File: config.mk
export PLATFORM = asap7
export DESIGN_NAME = regdst_pipe
export DESIGN_NICKNAME = d
export VERILOG_FILES = /design/src/rtl/regdst_pipe.sv
export SDC_FILE = /design/constraint.sdc
export NUM_CORES = 1
export LEC_CHECK = 0
export BUFFER_PORTS_ARGS = -buffer_cell BUFx2_ASAP7_75t_R
export CAP_MARGIN = 20
export CORE_ASPECT_RATIO = 0.8
export CORE_UTILIZATION = 35
export CORNER = TC
export DETAILED_ROUTE_END_ITERATION = 8
export GPL_ROUTABILITY_DRIVEN = 1
export PLACE_DENSITY = 0.6
export SYNTH_ARGS = -nofsm -noshare
export SYNTH_HDL_FRONTEND = slang
export SYNTH_SLANG_ARGS = --single-unit
File: constraint.sdc
# times in ps, capacitances in fF
create_clock -name clk -period 535 [get_ports clk]
set_clock_uncertainty 10 [all_clocks]
set_input_delay 53.5 -clock clk [delete_from_list [all_inputs] [get_ports clk]]
set_output_delay 53.5 -clock clk [all_outputs]
set_load 0.5 [all_outputs]
File: src/rtl/regdst_pipe.sv
// regdst_pipe: EX/MEM and MEM/WB destination-tag pipeline with ALU forwarding selects,
// load-use stall detection and a saturating stall counter. Define REGDST_PIPE_FWD_EN to compile forwarding in.
module regdst_pipe (
  input  logic        clk,
  input  logic        rst_n,
  input  logic [4:0]  ex_dst,
  input  logic        ex_regwrite,
  input  logic        ex_memread,
  input  logic [4:0]  ex_rs,
  input  logic [4:0]  ex_rt,
  input  logic [4:0]  id_rs,
  input  logic [4:0]  id_rt,
  input  logic        id_uses_rt,
  input  logic        flush,
  output logic [4:0]  mem_dst,
  output logic        mem_regwrite,
  output logic        mem_memread,
  output logic [4:0]  wb_dst,
  output logic        wb_regwrite,
  output logic [1:0]  fwd_a,
  output logic [1:0]  fwd_b,
  output logic        stall,
  output logic [15:0] stall_count
);

  localparam logic [15:0] CNT_MAX = 16'hFFFF;

  logic [4:0]  r_mem_dst;
  logic        r_mem_regwrite;
  logic        r_mem_memread;
  logic [4:0]  r_wb_dst;
  logic        r_wb_regwrite;
  logic [15:0] r_stall_count;
  logic        w_stall;
  logic [1:0]  w_fwd_a;
  logic [1:0]  w_fwd_b;

  // A written, nonzero destination equal to src; register 0 never matches.
  function automatic logic tag_hit(input logic [4:0] dst, input logic wr, input logic [4:0] src);
    return wr && (dst != 5'd0) && (dst == src);
  endfunction

  function automatic logic id_reads(input logic [4:0] dst, input logic wr, input logic [4:0] rs,
                                    input logic [4:0] rt, input logic uses_rt);
    return tag_hit(dst, wr, rs) || (uses_rt && tag_hit(dst, wr, rt));
  endfunction

  // EX/MEM tag: flush squashes the EX instruction into a bubble
  always_ff @(posedge clk or negedge rst_n) begin
    if (!rst_n) begin
      r_mem_dst      <= 5'd0;
      r_mem_regwrite <= 1'b0;
      r_mem_memread  <= 1'b0;
    end else if (flush) begin
      r_mem_dst      <= 5'd0;
      r_mem_regwrite <= 1'b0;
      r_mem_memread  <= 1'b0;
    end else begin
      r_mem_dst      <= ex_dst;
      r_mem_regwrite <= ex_regwrite && (ex_dst != 5'd0);
      r_mem_memread  <= ex_memread;
    end
  end

  // MEM/WB tag advances every cycle
  always_ff @(posedge clk or negedge rst_n) begin
    if (!rst_n) begin
      r_wb_dst      <= 5'd0;
      r_wb_regwrite <= 1'b0;
    end else begin
      r_wb_dst      <= r_mem_dst;
      r_wb_regwrite <= r_mem_regwrite;
    end
  end

  // Saturating stall-cycle counter
  always_ff @(posedge clk or negedge rst_n) begin
    if (!rst_n) begin
      r_stall_count <= 16'd0;
    end else if (w_stall && (r_stall_count != CNT_MAX)) begin
      r_stall_count <= r_stall_count + 16'd1;
    end else begin
      r_stall_count <= r_stall_count;
    end
  end

`ifdef REGDST_PIPE_FWD_EN
  function automatic logic [1:0] fwd_sel(input logic [4:0] src);
    logic [1:0] sel;
    if (tag_hit(r_mem_dst, r_mem_regwrite, src)) begin
      sel = 2'b10;
    end else if (tag_hit(r_wb_dst, r_wb_regwrite, src)) begin
      sel = 2'b01;
    end else begin
      sel = 2'b00;
    end
    return sel;
  endfunction

  // Operand forwarding; the younger EX/MEM result wins over MEM/WB
  always_comb begin
    w_fwd_a = fwd_sel(ex_rs);
    w_fwd_b = fwd_sel(ex_rt);
  end

  // Only a load in EX needs a bubble; everything else is forwarded
  always_comb begin
    w_stall = 1'b0;
    if (flush) begin
      w_stall = 1'b0;
    end else begin
      w_stall = ex_memread && id_reads(ex_dst, ex_regwrite, id_rs, id_rt, id_uses_rt);
    end
  end
`else
  logic w_unused_ok;
  assign w_unused_ok = ^{ex_rs, ex_rt, ex_memread};

  // Without forwarding, operands always come from the register file
  always_comb begin
    w_fwd_a = 2'b00;
    w_fwd_b = 2'b00;
  end

  // Any pending EX or MEM write to an ID source stalls; WB writes land before the read
  always_comb begin
    w_stall = 1'b0;
    if (flush) begin
      w_stall = 1'b0;
    end else begin
      w_stall = id_reads(ex_dst, ex_regwrite, id_rs, id_rt, id_uses_rt) ||
                id_reads(r_mem_dst, r_mem_regwrite, id_rs, id_rt, id_uses_rt);
    end
  end
`endif

  assign mem_dst      = r_mem_dst;
  assign mem_regwrite = r_mem_regwrite;
  assign mem_memread  = r_mem_memread;
  assign wb_dst       = r_wb_dst;
  assign wb_regwrite  = r_wb_regwrite;
  assign fwd_a        = w_fwd_a;
  assign fwd_b        = w_fwd_b;
  assign stall        = w_stall;
  assign stall_count  = r_stall_count;

endmodule
Word-level counts from Yosys, hierarchy flattened. Index checks and enable logic that the tools add are counted. W data, S select, Z words.

$add $sub $neg: 1. Eq/ne operators: 5. Multiplexer cells: 4. Reduce and logical (&&, ||, !) cells: 14.

Operators by type and width (count): $eq A5 B5 Y1 (4); $add A16 B1 Y16 const B (1); $ne A16 B16 Y1 const B (1); $reduce_bool A5 Y1 (2); $logic_and A1 B1 Y1 (9); $mux W5 (1); $logic_or A1 B1 Y1 (3); $mux W1 (3).

Bits in registers: 29. Logic and storage cells: 30.

Depth between registers and ports, before layout. Gate-level depths: netlist of the first run.

Word-level depth: 8. Gate-level depth with buffers: 8. Depth with buffers taken out: 6.

Worst setup path after synthesis of the first run. OpenSTA, ideal clock, no wires.

Path type: register to register. Start point: register r_stall_count[0], in the netlist stall_count[0]. End point: register r_stall_count[3], in the netlist stall_count[3]. Arrival time: 328.8 ps. Data required time: 496.4 ps. Setup slack: 167.5 ps. Cell stages (with the launch flop): 8. Period minus slack after synthesis: 367.5 ps. Path through: DFFASRHQNx1 OR4x2 OR4x1 OR4x1 OR4x2 BUFx6f AND4x2 XNOR2x1.

Cells in the longest elaborated chain, start to end: 2.

RTL lines: start, declared (RTL line 33) `logic [15:0] r_stall_count;`; start signal, assigned (RTL line 81) `r_stall_count <= r_stall_count + 16'd1;`; start signal, assigned (RTL line 83) `r_stall_count <= r_stall_count;`; parallel branches: the longest is 2 deep, another holds $add A16 B1 Y16.

Several ways; the timed one is not identified. A chain may end at the register's enable or synchronous reset.

Worst setup path in the final report of the first run.
Start point: register r_mem_dst[4], in the netlist mem_dst[4]. End point: output port stall.

Cells in the longest elaborated chain, start to end: 7.

RTL lines: start, declared (RTL line 28) `logic [4:0] r_mem_dst;`; start signal, assigned (RTL line 59) `r_mem_dst <= ex_dst;`; $reduce_bool A5 Y1 (RTL line 40) `return wr && (dst != 5'd0) && (dst == src);`; $logic_and A1 B1 Y1 (2 in a row) (RTL line 40); $logic_and A1 B1 Y1 (RTL line 45) `return tag_hit(dst, wr, rs) || (uses_rt && tag_hit(dst, wr, rt));`; $logic_or A1 B1 Y1 * (RTL line 45); $logic_or A1 B1 Y1 * (RTL line 131) `w_stall = id_reads(ex_dst, ex_regwrite, id_rs, id_rt, id_uses_rt) ||`; $mux W1 * (RTL line 128) `if (flush) begin`; end, declared (RTL line 22) `output logic stall,`.

Mark *: on every way between the ends. The rest lies on a longest branch, timed or not.

==> run metrics, run 1 <==
xor and xnor area share after synthesis 23.56%; FILL cells 390; Hold WC Path Type primary input to flip-flop; compound-cell area share of the yosys netlist 2.761%; CTS root buf BUFx2; run status completed; register bit total from synthesis 29; max_slew headroom 58.37%; worst hold stages 2; crit-path leading delay family compound AO/OA/AOI/OAI gates; type of origin of the critical path flip-flop; wire per inst ~1.5 um; Synth Cell Area 23.77 um2; Worst R2R End stall_count[11]; area of the multi-input gates 10.53 um2; utilization after layout a little under half; M3 wire length ~180 um; setup ws final 130.6 ps; Avg Vias per Cell 5.344; internal power 79.42 uW; hold wc startpoint ex_memread; die width 11.21 um; reg2reg path depth 6; P per Cell Area ~3600 mW/mm2; clock tree buffer depth 2; hold_buf cts 0; setup slack after placement 144.8 ps; Final TNS setup 0 ps; RePlAce Congestion 0.5180; P_sw 30.04 uW; DRT iter0 DRCs 36; post_cts resized 0; Sequential Area ~11 um2; cell row count 27; Final Non-Filler Cells ~290; YS warnings 1; sequential area share after synthesis 46.26%; RSZ-0062 raised after global routing no; flop2flop setup slack 138 ps; final setup fails 0; H-tree levels 2; most common cell after layout, fill and taps aside BUFx2; CP max stage delay 76 ps; worst slew pin tran 133.2 ps; CTS Buf Count 5; initial core utilization ~36%; Final Hold Viols 0; Cell variety after synth 28; first-pass GRT wire length 692 um; worst-path maximum fanout 17; postcts setup bufs 0; Max-Cap Viols 0; CTS tree done; Area growth, synth to finish 27.79%; # IOs 65; gr ovfl total 0; Worst R2R Start stall_count[0]; average cell area after synthesis 0.1523 um2; max-slew violations 0; DR vias around 1600; share of cells above drive strength 1 45.57%; clock share of power 35.2%; Nets 268; vias in the first global route 1530; worst-case vdd ir drop roughly 1.2 mV; M4 routed WL 37 um; Net Sw Frac 27.44%; drt drc 0; Crit path depth 5; Post-synth ARST share 100.0%; register share of total power 47.8%; hpwl dp around 340 um; Primary FF master, synth DFFASRHQNx1; Cells after Synth 156; largest family of logic cells by synthesized area XOR/XNOR gates; Comb power frac 17.0%; Die Area 105.1 um2; post-synthesis adder-cell area fraction 0%; CP Capture Type output port; First-pass DRT Iterations 2; clk slew on worst S/H paths 26 ps; Detail Route Antenna Nets 0; Total GRT Usage 5.275%; slowest CP cell DFFASRHQNx1; most frequent cells in the layout BUFx2, INVx1, DFFASRHQNx1, TIEHIx1, XNOR2x2; Tmin final roughly 400 ps; placed cells ~280; Worst Hold Path EP mem_memread; cell breakdown of the critical path XOR2x2 > AND5x1 > AO21x1 > AO22x1 > BUFx2; PortBufs 50; Clock Latency Late Sink 49 ps; die height 9.370 um; post-synthesis simple-gate area fraction between 15 and 20%; top layer used by detailed routing M5; # diodes 0; M2 wire length about 170 um; total wire length 427 um; Critical Path RT ~470 ps; Worst Path Buf+Inv 1; LEAKAGE 24.51 nW; Fmax roughly 2500 MHz; WP data arrival 341 ps; TritonCTS Sinks 29; largest net degree at the start of global routing 30; Setup CP Type flip-flop to output port; fin crit share 75.59%; core area 66.92 um2
==> power by group through the flow <==
stage	combinational [mW]	clock (mW)	sequential (mW)
2_1_floorplan	0.0119	0	0.0539
3_3_place_gp	0.0187	0	0.0540
3_5_place_dp	0.0187	0	0.0540
4_1_cts	0.0188	0.0390	0.0524
5_1_grt	0.0198	0.0412	0.0524
6_report	0.0186	0.0385	0.0524
==> cell type report <==
class / count / share of cell area [%]
Clock buffer: 7 / 2.016
Inverter: 36 / 5.185
Multi-Input combinational cell: 82 / 34.66
Sequential cell: 29 / 36.20
Tap cell: 54 / 5.185
Tie cell: 33 / 4.753
Timing Repair Buffer: 50 / 12.00
==> cell usage after synthesis, types with 4 or more instances <==
cell         count  area (um2)
XOR2x2          10       1.604
BUFx2            6      0.4374
DFFASRHQNx1     29       10.99
AND3x2           8      0.8165
INVx1           36       1.575
OR4x1            4      0.4082
AND4x2           5      0.5832
XNOR2x2         14       2.245
AND2x2           8      0.6998
XNOR2x1         10       1.750
==> metrics by stage <==
stage / hold slack (ps) / power, mW / instance area, um2
floorplan: 22.34 / 0.06576 / 25.12
global placement: 42.39 / 0.07268 / 29.76
detailed placement: 43.42 / 0.07272 / 29.76
CTS: 7.391 / 0.1101 / 30.37
global route: 4.305 / 0.1134 / 30.37
finish: 9.355 / 0.1095 / 30.37
==> cells by family (layout without fill, tap and decap cells) <==
logic type | Yosys count | count (layout)
compound gates | 6 | 6
xor+xnor | 34 | 34
buf+inv | 43 | 93
flops | 29 | 29
other cells | 2 | 33
simple gates | 42 | 42
==> flip-flops by register name, summed over array words and instances, names as in the netlist <==
register / count
stall_count: 16
mem_dst: 5
wb_regwrite: 1
mem_regwrite: 1
mem_memread: 1
wb_dst: 5
==> metal layers <==
metal | vias to the layer above | global-route usage, %
M4 | 38 | 2.844
M1 | 593 | -
M3 | 90 | 8.732
M7 | - | 0
M2 | 834 | 11.79
M6 | 0 | 0
M5 | 0 | 2.933
==> how the worst max path moves through the flow <==
stage	startpoint	end	slack (ps)
after floorplan	stall_count[0]	stall_count[3]	168
after CTS	mem_dst[4]	stall	130
after global placement	stall_count[0]	stall_count[5]	147
final	mem_dst[4]	stall	131
after detailed placement	stall_count[0]	stall_count[5]	145
after global routing	mem_dst[4]	stall	118
==> worst register-to-register path, stage by stage, from the launching register on <==
cell and delay (ps):
DFFASRHQNx1 81, OR4x2 58, OR4x1 48, OR4x1 50, OR4x2 71, AND4x2 34, XNOR2x2 29
No activity file was read; power rests on OpenSTA's default activity.
==> run 2: changes to the inputs <==
PLACE_DENSITY = 0.62   (was 0.6)
clock period = 330 ps   (was 535 ps; I/O delays follow)
==> run metrics, run 2 (synthesis gave the netlist of run 1 again) <==
Die Area 105.1 um2 (unchanged); Fmax 2898 MHz; Total GRT Usage 5.896% (+0.62 points); max-slew violations 0 (unchanged); RSZ-0062 raised after global routing yes; gr ovfl total 0 (unchanged); Worst R2R Start stall_count[2]; Nets 294 (+9.7%); Tot Pwr 186.8 uW (+71%); Hold Slack 2.167 ps (-7.187 ps); max_slew headroom 58.65% (+0.28 points); core area 66.92 um2 (unchanged); Worst Path Buf+Inv 0 (-1); # IOs 65 (unchanged); Hold WC Path Type primary input to async pin; fin crit share 104.6%; utilization after layout 48.89% (+3.5 points); crit-path leading delay family simple AND/OR/NAND/NOR gates; worst slew pin tran 132.3 ps (-0.8937 ps); FILL cells 373 (-4.4%); WP data arrival 369 ps (+28 ps); CTS tree done; vias in the first global route 1664 (+8.8%); run status complete, but fails checks; worst-path maximum fanout 7 (-10); share of cells above drive strength 1 51.14% (+5.6 points); Final Hold Viols 0 (unchanged); Max-Cap Viols 0 (unchanged); slowest CP cell DFFASRHQNx1; drt drc 0 (unchanged); failing checks negative setup slack; hpwl dp 356.1 um (+4.6%); CP max stage delay 66 ps (-10 ps); total wire length 475 um (+11%); RePlAce Congestion 0.5238 (+1.1%); worst-case vdd ir drop 1.635 mV (+34%); P per Cell Area 5710 mW/mm2 (+58%); cell row count 27 (unchanged); most frequent cells in the layout BUFx2, INVx1, DFFASRHQNx1, TIEHIx1, BUFx3; Clock Latency Late Sink 50 ps (+2 ps); Area growth, synth to finish 37.67%; final setup fails 14 (+14); die width 11.21 um (unchanged); Setup CP Type flip-flop to flip-flop; CP Capture Type flip-flop; DRT iter0 DRCs 38 (+5.6%); initial core utilization 35.51% (unchanged); LEAKAGE 28.94 nW (+18%); TritonCTS Sinks 29 (unchanged); # diodes 0 (unchanged); Detail Route Antenna Nets 0 (unchanged); Tmin final about 350 ps; H-tree levels 2 (unchanged); largest net degree at the start of global routing 30 (unchanged); First-pass DRT Iterations 3 (+1); most common cell after layout, fill and taps aside BUFx2; max FFs per register 16 (unchanged); Critical Path RT 354 ps (-118 ps); flop2flop setup slack -15 ps (-154 ps); die height 9.370 um (unchanged); clock tree buffer depth 2 (unchanged); clk slew on worst S/H paths 31 ps (+4 ps); reg2reg path depth 6 (unchanged); cell breakdown of the critical path OR4x2 > OR4x1 > OR4x1 > OR4x2 > AND4x2 > XNOR2x2; type of origin of the critical path flip-flop; Worst R2R End stall_count[6]; CTS root buf BUFx2; first-pass GRT wire length 764 um (+10%); wire per inst 1.494 um (+1.8%); Crit. Startpoint stall_count[2]; CTS Buf Count 5 (unchanged); DR vias 1676 (+7.8%); setup ws final -15.12 ps (-145.7 ps); Final TNS setup -138.9 ps (-138.9 ps); Avg Vias per Cell 5.270 (-1.4%); PortBufs 50 (unchanged)
## run 2: metal layers
metal  GRT usage, %  vias up  wire [um]
M4            2.883       35         46
M2            12.74      894        186
M6                0        0          0
M1                -      647          -
M5            2.853        0         31
M3            10.65      100        210
M7                0        -          0
## run 2: through the flow
stage,instance area (um2),worst slack (ps),cells
after floorplan,25.12,-27.23,187
after global placement,30.95,-14.90,297
after detailed placement,30.95,-15.79,297
after CTS,32.69,-16.32,317
after global routing,32.72,-21.20,318
final,32.72,-15.12,318
## run 2: cell type report
class                   instances  area, um2  share of cell area, %
clock inverters                 2     0.1458                 0.4456
flip-flops and latches         29      10.99                  33.60
multi-input cells              83      10.64                  32.53
well taps                      54      1.575                  4.813
clock buffers                   6     0.5686                  1.738
repair buffers                 75      5.774                  17.65
tie cells                      33      1.443                  4.412
inverters                      36      1.575                  4.813
## run 2: timing repair
item                                    CTS  global route
gates cloned                              1             0
hold buffers                              8             1
setup buffers                             3             1
gates resized for setup                   1             1
endpoints found under the setup margin   15            15
hold endpoints to repair                 36             1
pin swaps                                 6            11
## run 2: how the worst max path moves through the flow
stage | depth (start not counted) | to
finish | 6 | stall_count[6]
global route | 6 | stall_count[6]
CTS | 6 | stall_count[5]
detailed placement | 6 | stall_count[5]
global placement | 6 | stall_count[5]
floorplan | 7 | stall_count[12]
## run 2: worst register-to-register path, stage by stage, from the launching register on
cell and delay, ps:
DFFASRHQNx1 66, OR4x2 50, OR4x1 43, OR4x1 47, OR4x2 58, AND4x2 26
XNOR2x2 27
## run 2: power by group
group,switching (mW),internal (mW),leakage (nW)
combinational,0.0140,0.0190,22.7
clock,0.0385,0.0305,0.801
sequential,0.00156,0.0832,5.43
==> run 3: changes to the inputs <==
PLACE_DENSITY = 0.66   (was 0.62)
==> run metrics, run 3 (synthesis gave the netlist of run 1 again) <==
run status complete, but fails checks; failing checks negative setup slack; TritonCTS Sinks 29 (unchanged); slowest CP cell DFFASRHQNx1; gr ovfl total 0 (unchanged); Setup CP Type flip-flop to flip-flop; H-tree levels 2 (unchanged); Max-Cap Viols 0 (unchanged); hpwl dp 359.5 um (+0.95%); clk slew on worst S/H paths 33 ps (+2 ps); FILL cells 357 (-4.3%); CTS tree done; Crit path depth 7 (+1); Critical Path RT 354 ps (about the same); crit-path leading delay family simple AND/OR/NAND/NOR gates; Final Hold Viols 0 (unchanged); max-slew violations 0 (unchanged); type of origin of the critical path flip-flop; fin crit share 104.5% (about the same); drt drc 0 (unchanged); most common cell after layout, fill and taps aside BUFx2; clock tree buffer depth 2 (unchanged); P per Cell Area 5990 mW/mm2 (+4.9%); max FFs per register 16 (unchanged); First-pass DRT Iterations 2 (-1); die width 11.21 um (unchanged); vias in the first global route 1631 (-2.0%); Worst Path Buf+Inv 1 (+1); RSZ-0062 raised after global routing yes; Hold WC Path Type primary input to async pin; core area 66.92 um2 (unchanged); Total GRT Usage 5.841% (-0.055 points); DR vias 1681 (+0.30%); LEAKAGE 29.94 nW (+3.4%); largest net degree at the start of global routing 30 (unchanged); max_slew headroom 59.82% (+1.2 points); area of the multi-input gates 10.54 um2 (-0.96%); cell row count 27 (unchanged); Avg Vias per Cell 5.237 (-0.64%); initial core utilization 35.51% (unchanged); RePlAce Congestion 0.5168 (-1.3%); CP max stage delay 68 ps (+2 ps); CP Capture Type flip-flop; most frequent cells in the layout BUFx2, INVx1, DFFASRHQNx1, TIEHIx1, BUFx3; WP data arrival 369 ps (about the same); wire per inst 1.461 um (-2.2%); setup ws final -14.97 ps (+0.1515 ps); first-pass GRT wire length 766 um (+0.26%); CTS root buf BUFx2; CTS Buf Count 5 (unchanged); share of cells above drive strength 1 52.06% (+0.92 points); # IOs 65 (unchanged); Tot Pwr 198.6 uW (+6.3%); worst slew pin tran 128.6 ps (-3.729 ps); Sequential Area 10.99 um2 (unchanged); Nets 297 (+1.0%); final setup fails 14 (unchanged); total wire length 469 um (-1.3%); cell breakdown of the critical path OR4x2 > OR4x1 > OR4x1 > OR4x2 > BUFx3 > AND4x2 > XNOR2x2; PortBufs 50 (unchanged); reg2reg path depth 7 (+1); # diodes 0 (unchanged); Fmax 2899 MHz (about the same); Die Area 105.1 um2 (unchanged); Tmin final 345.0 ps (-0.1515 ps); Area growth, synth to finish 39.51%; die height 9.370 um (unchanged); worst-case vdd ir drop 1.587 mV (-2.9%); Detail Route Antenna Nets 0 (unchanged); utilization after layout 49.54% (+0.65 points); worst-path maximum fanout 4 (-3); DRT iter0 DRCs 51 (+34%); Clock Latency Late Sink 52 ps (+2 ps)
run 3: changes by cell type in the layout (fill, tap and decap cells not counted):
cell	delta
BUFx2	+1
BUFx10	+1
BUFx6f	+1
OR4x1	-1
INVx3	-2
INVx4	+1
BUFx3	+2
run 3: worst paths after layout:
path                                startpoint              end  slack, ps
worst max-delay path            stall_count[3]  stall_count[11]        -15
worst min-delay path                     rst_n  stall_count[11]          4
worst max register to register  stall_count[3]  stall_count[11]        -15
worst min register to register    mem_regwrite      wb_regwrite         41
max in group asynchronous                rst_n        wb_dst[2]        274
min in group clk                   ex_regwrite     mem_regwrite          6
run 3: metrics by stage:
| step | hold WS, ps | TNS (ps) | setup WS, ps | area (um2) | std cells |
|---|---|---|---|---|---|
| after floorplan | 1.837 | -314.7 | -27.23 | 25.12 | 187 |
| after global placement | 41.99 | -126.8 | -17.31 | 30.87 | 296 |
| after detailed placement | 43.06 | -161.8 | -18.94 | 30.87 | 296 |
| after CTS | 0.3557 | -143.7 | -17.30 | 32.99 | 319 |
| after global routing | 3.619 | -240.8 | -23.81 | 33.15 | 321 |
| final | 4.382 | -110.1 | -14.97 | 33.15 | 321 |
run 3: area by class of cell:
class / count / share of cell area, %
tap: 54 / 4.749
sequential: 29 / 33.16
clock buffer: 7 / 2.331
timing repair buffer: 79 / 18.60
inverter: 36 / 4.749
tie: 33 / 4.354
clock inverter: 1 / 0.2639
multi-input combinational: 82 / 31.79
run 3: per-layer routing:
layer | up-vias | global-route usage (%) | wire, um
M1 | 650 | - | -
M2 | 905 | 12.88 | 176
M3 | 89 | 9.928 | 206
M4 | 37 | 3.039 | 49
M5 | 0 | 3.174 | 36
M6 | 0 | 0 | 0
M7 | - | 0 | 0
run 3: repair_timing:
| action | in CTS | in global routing |
|---|---|---|
| pin swaps | 3 | 7 |
| endpoints found under the setup margin | 15 | 15 |
| setup buffers | 7 | 2 |
| hold endpoints to repair | 36 | 1 |
| hold buffers | 8 | 1 |
| gates resized for setup | 1 | 1 |
run 3: report_power, final:
group / total (mW) / leakage, nW / switching [mW] / internal (mW)
combinational: 0.0329 / 23.5 / 0.0141 / 0.0188
clock: 0.0810 / 1.06 / 0.0389 / 0.0421
sequential: 0.0848 / 5.43 / 0.00158 / 0.0832
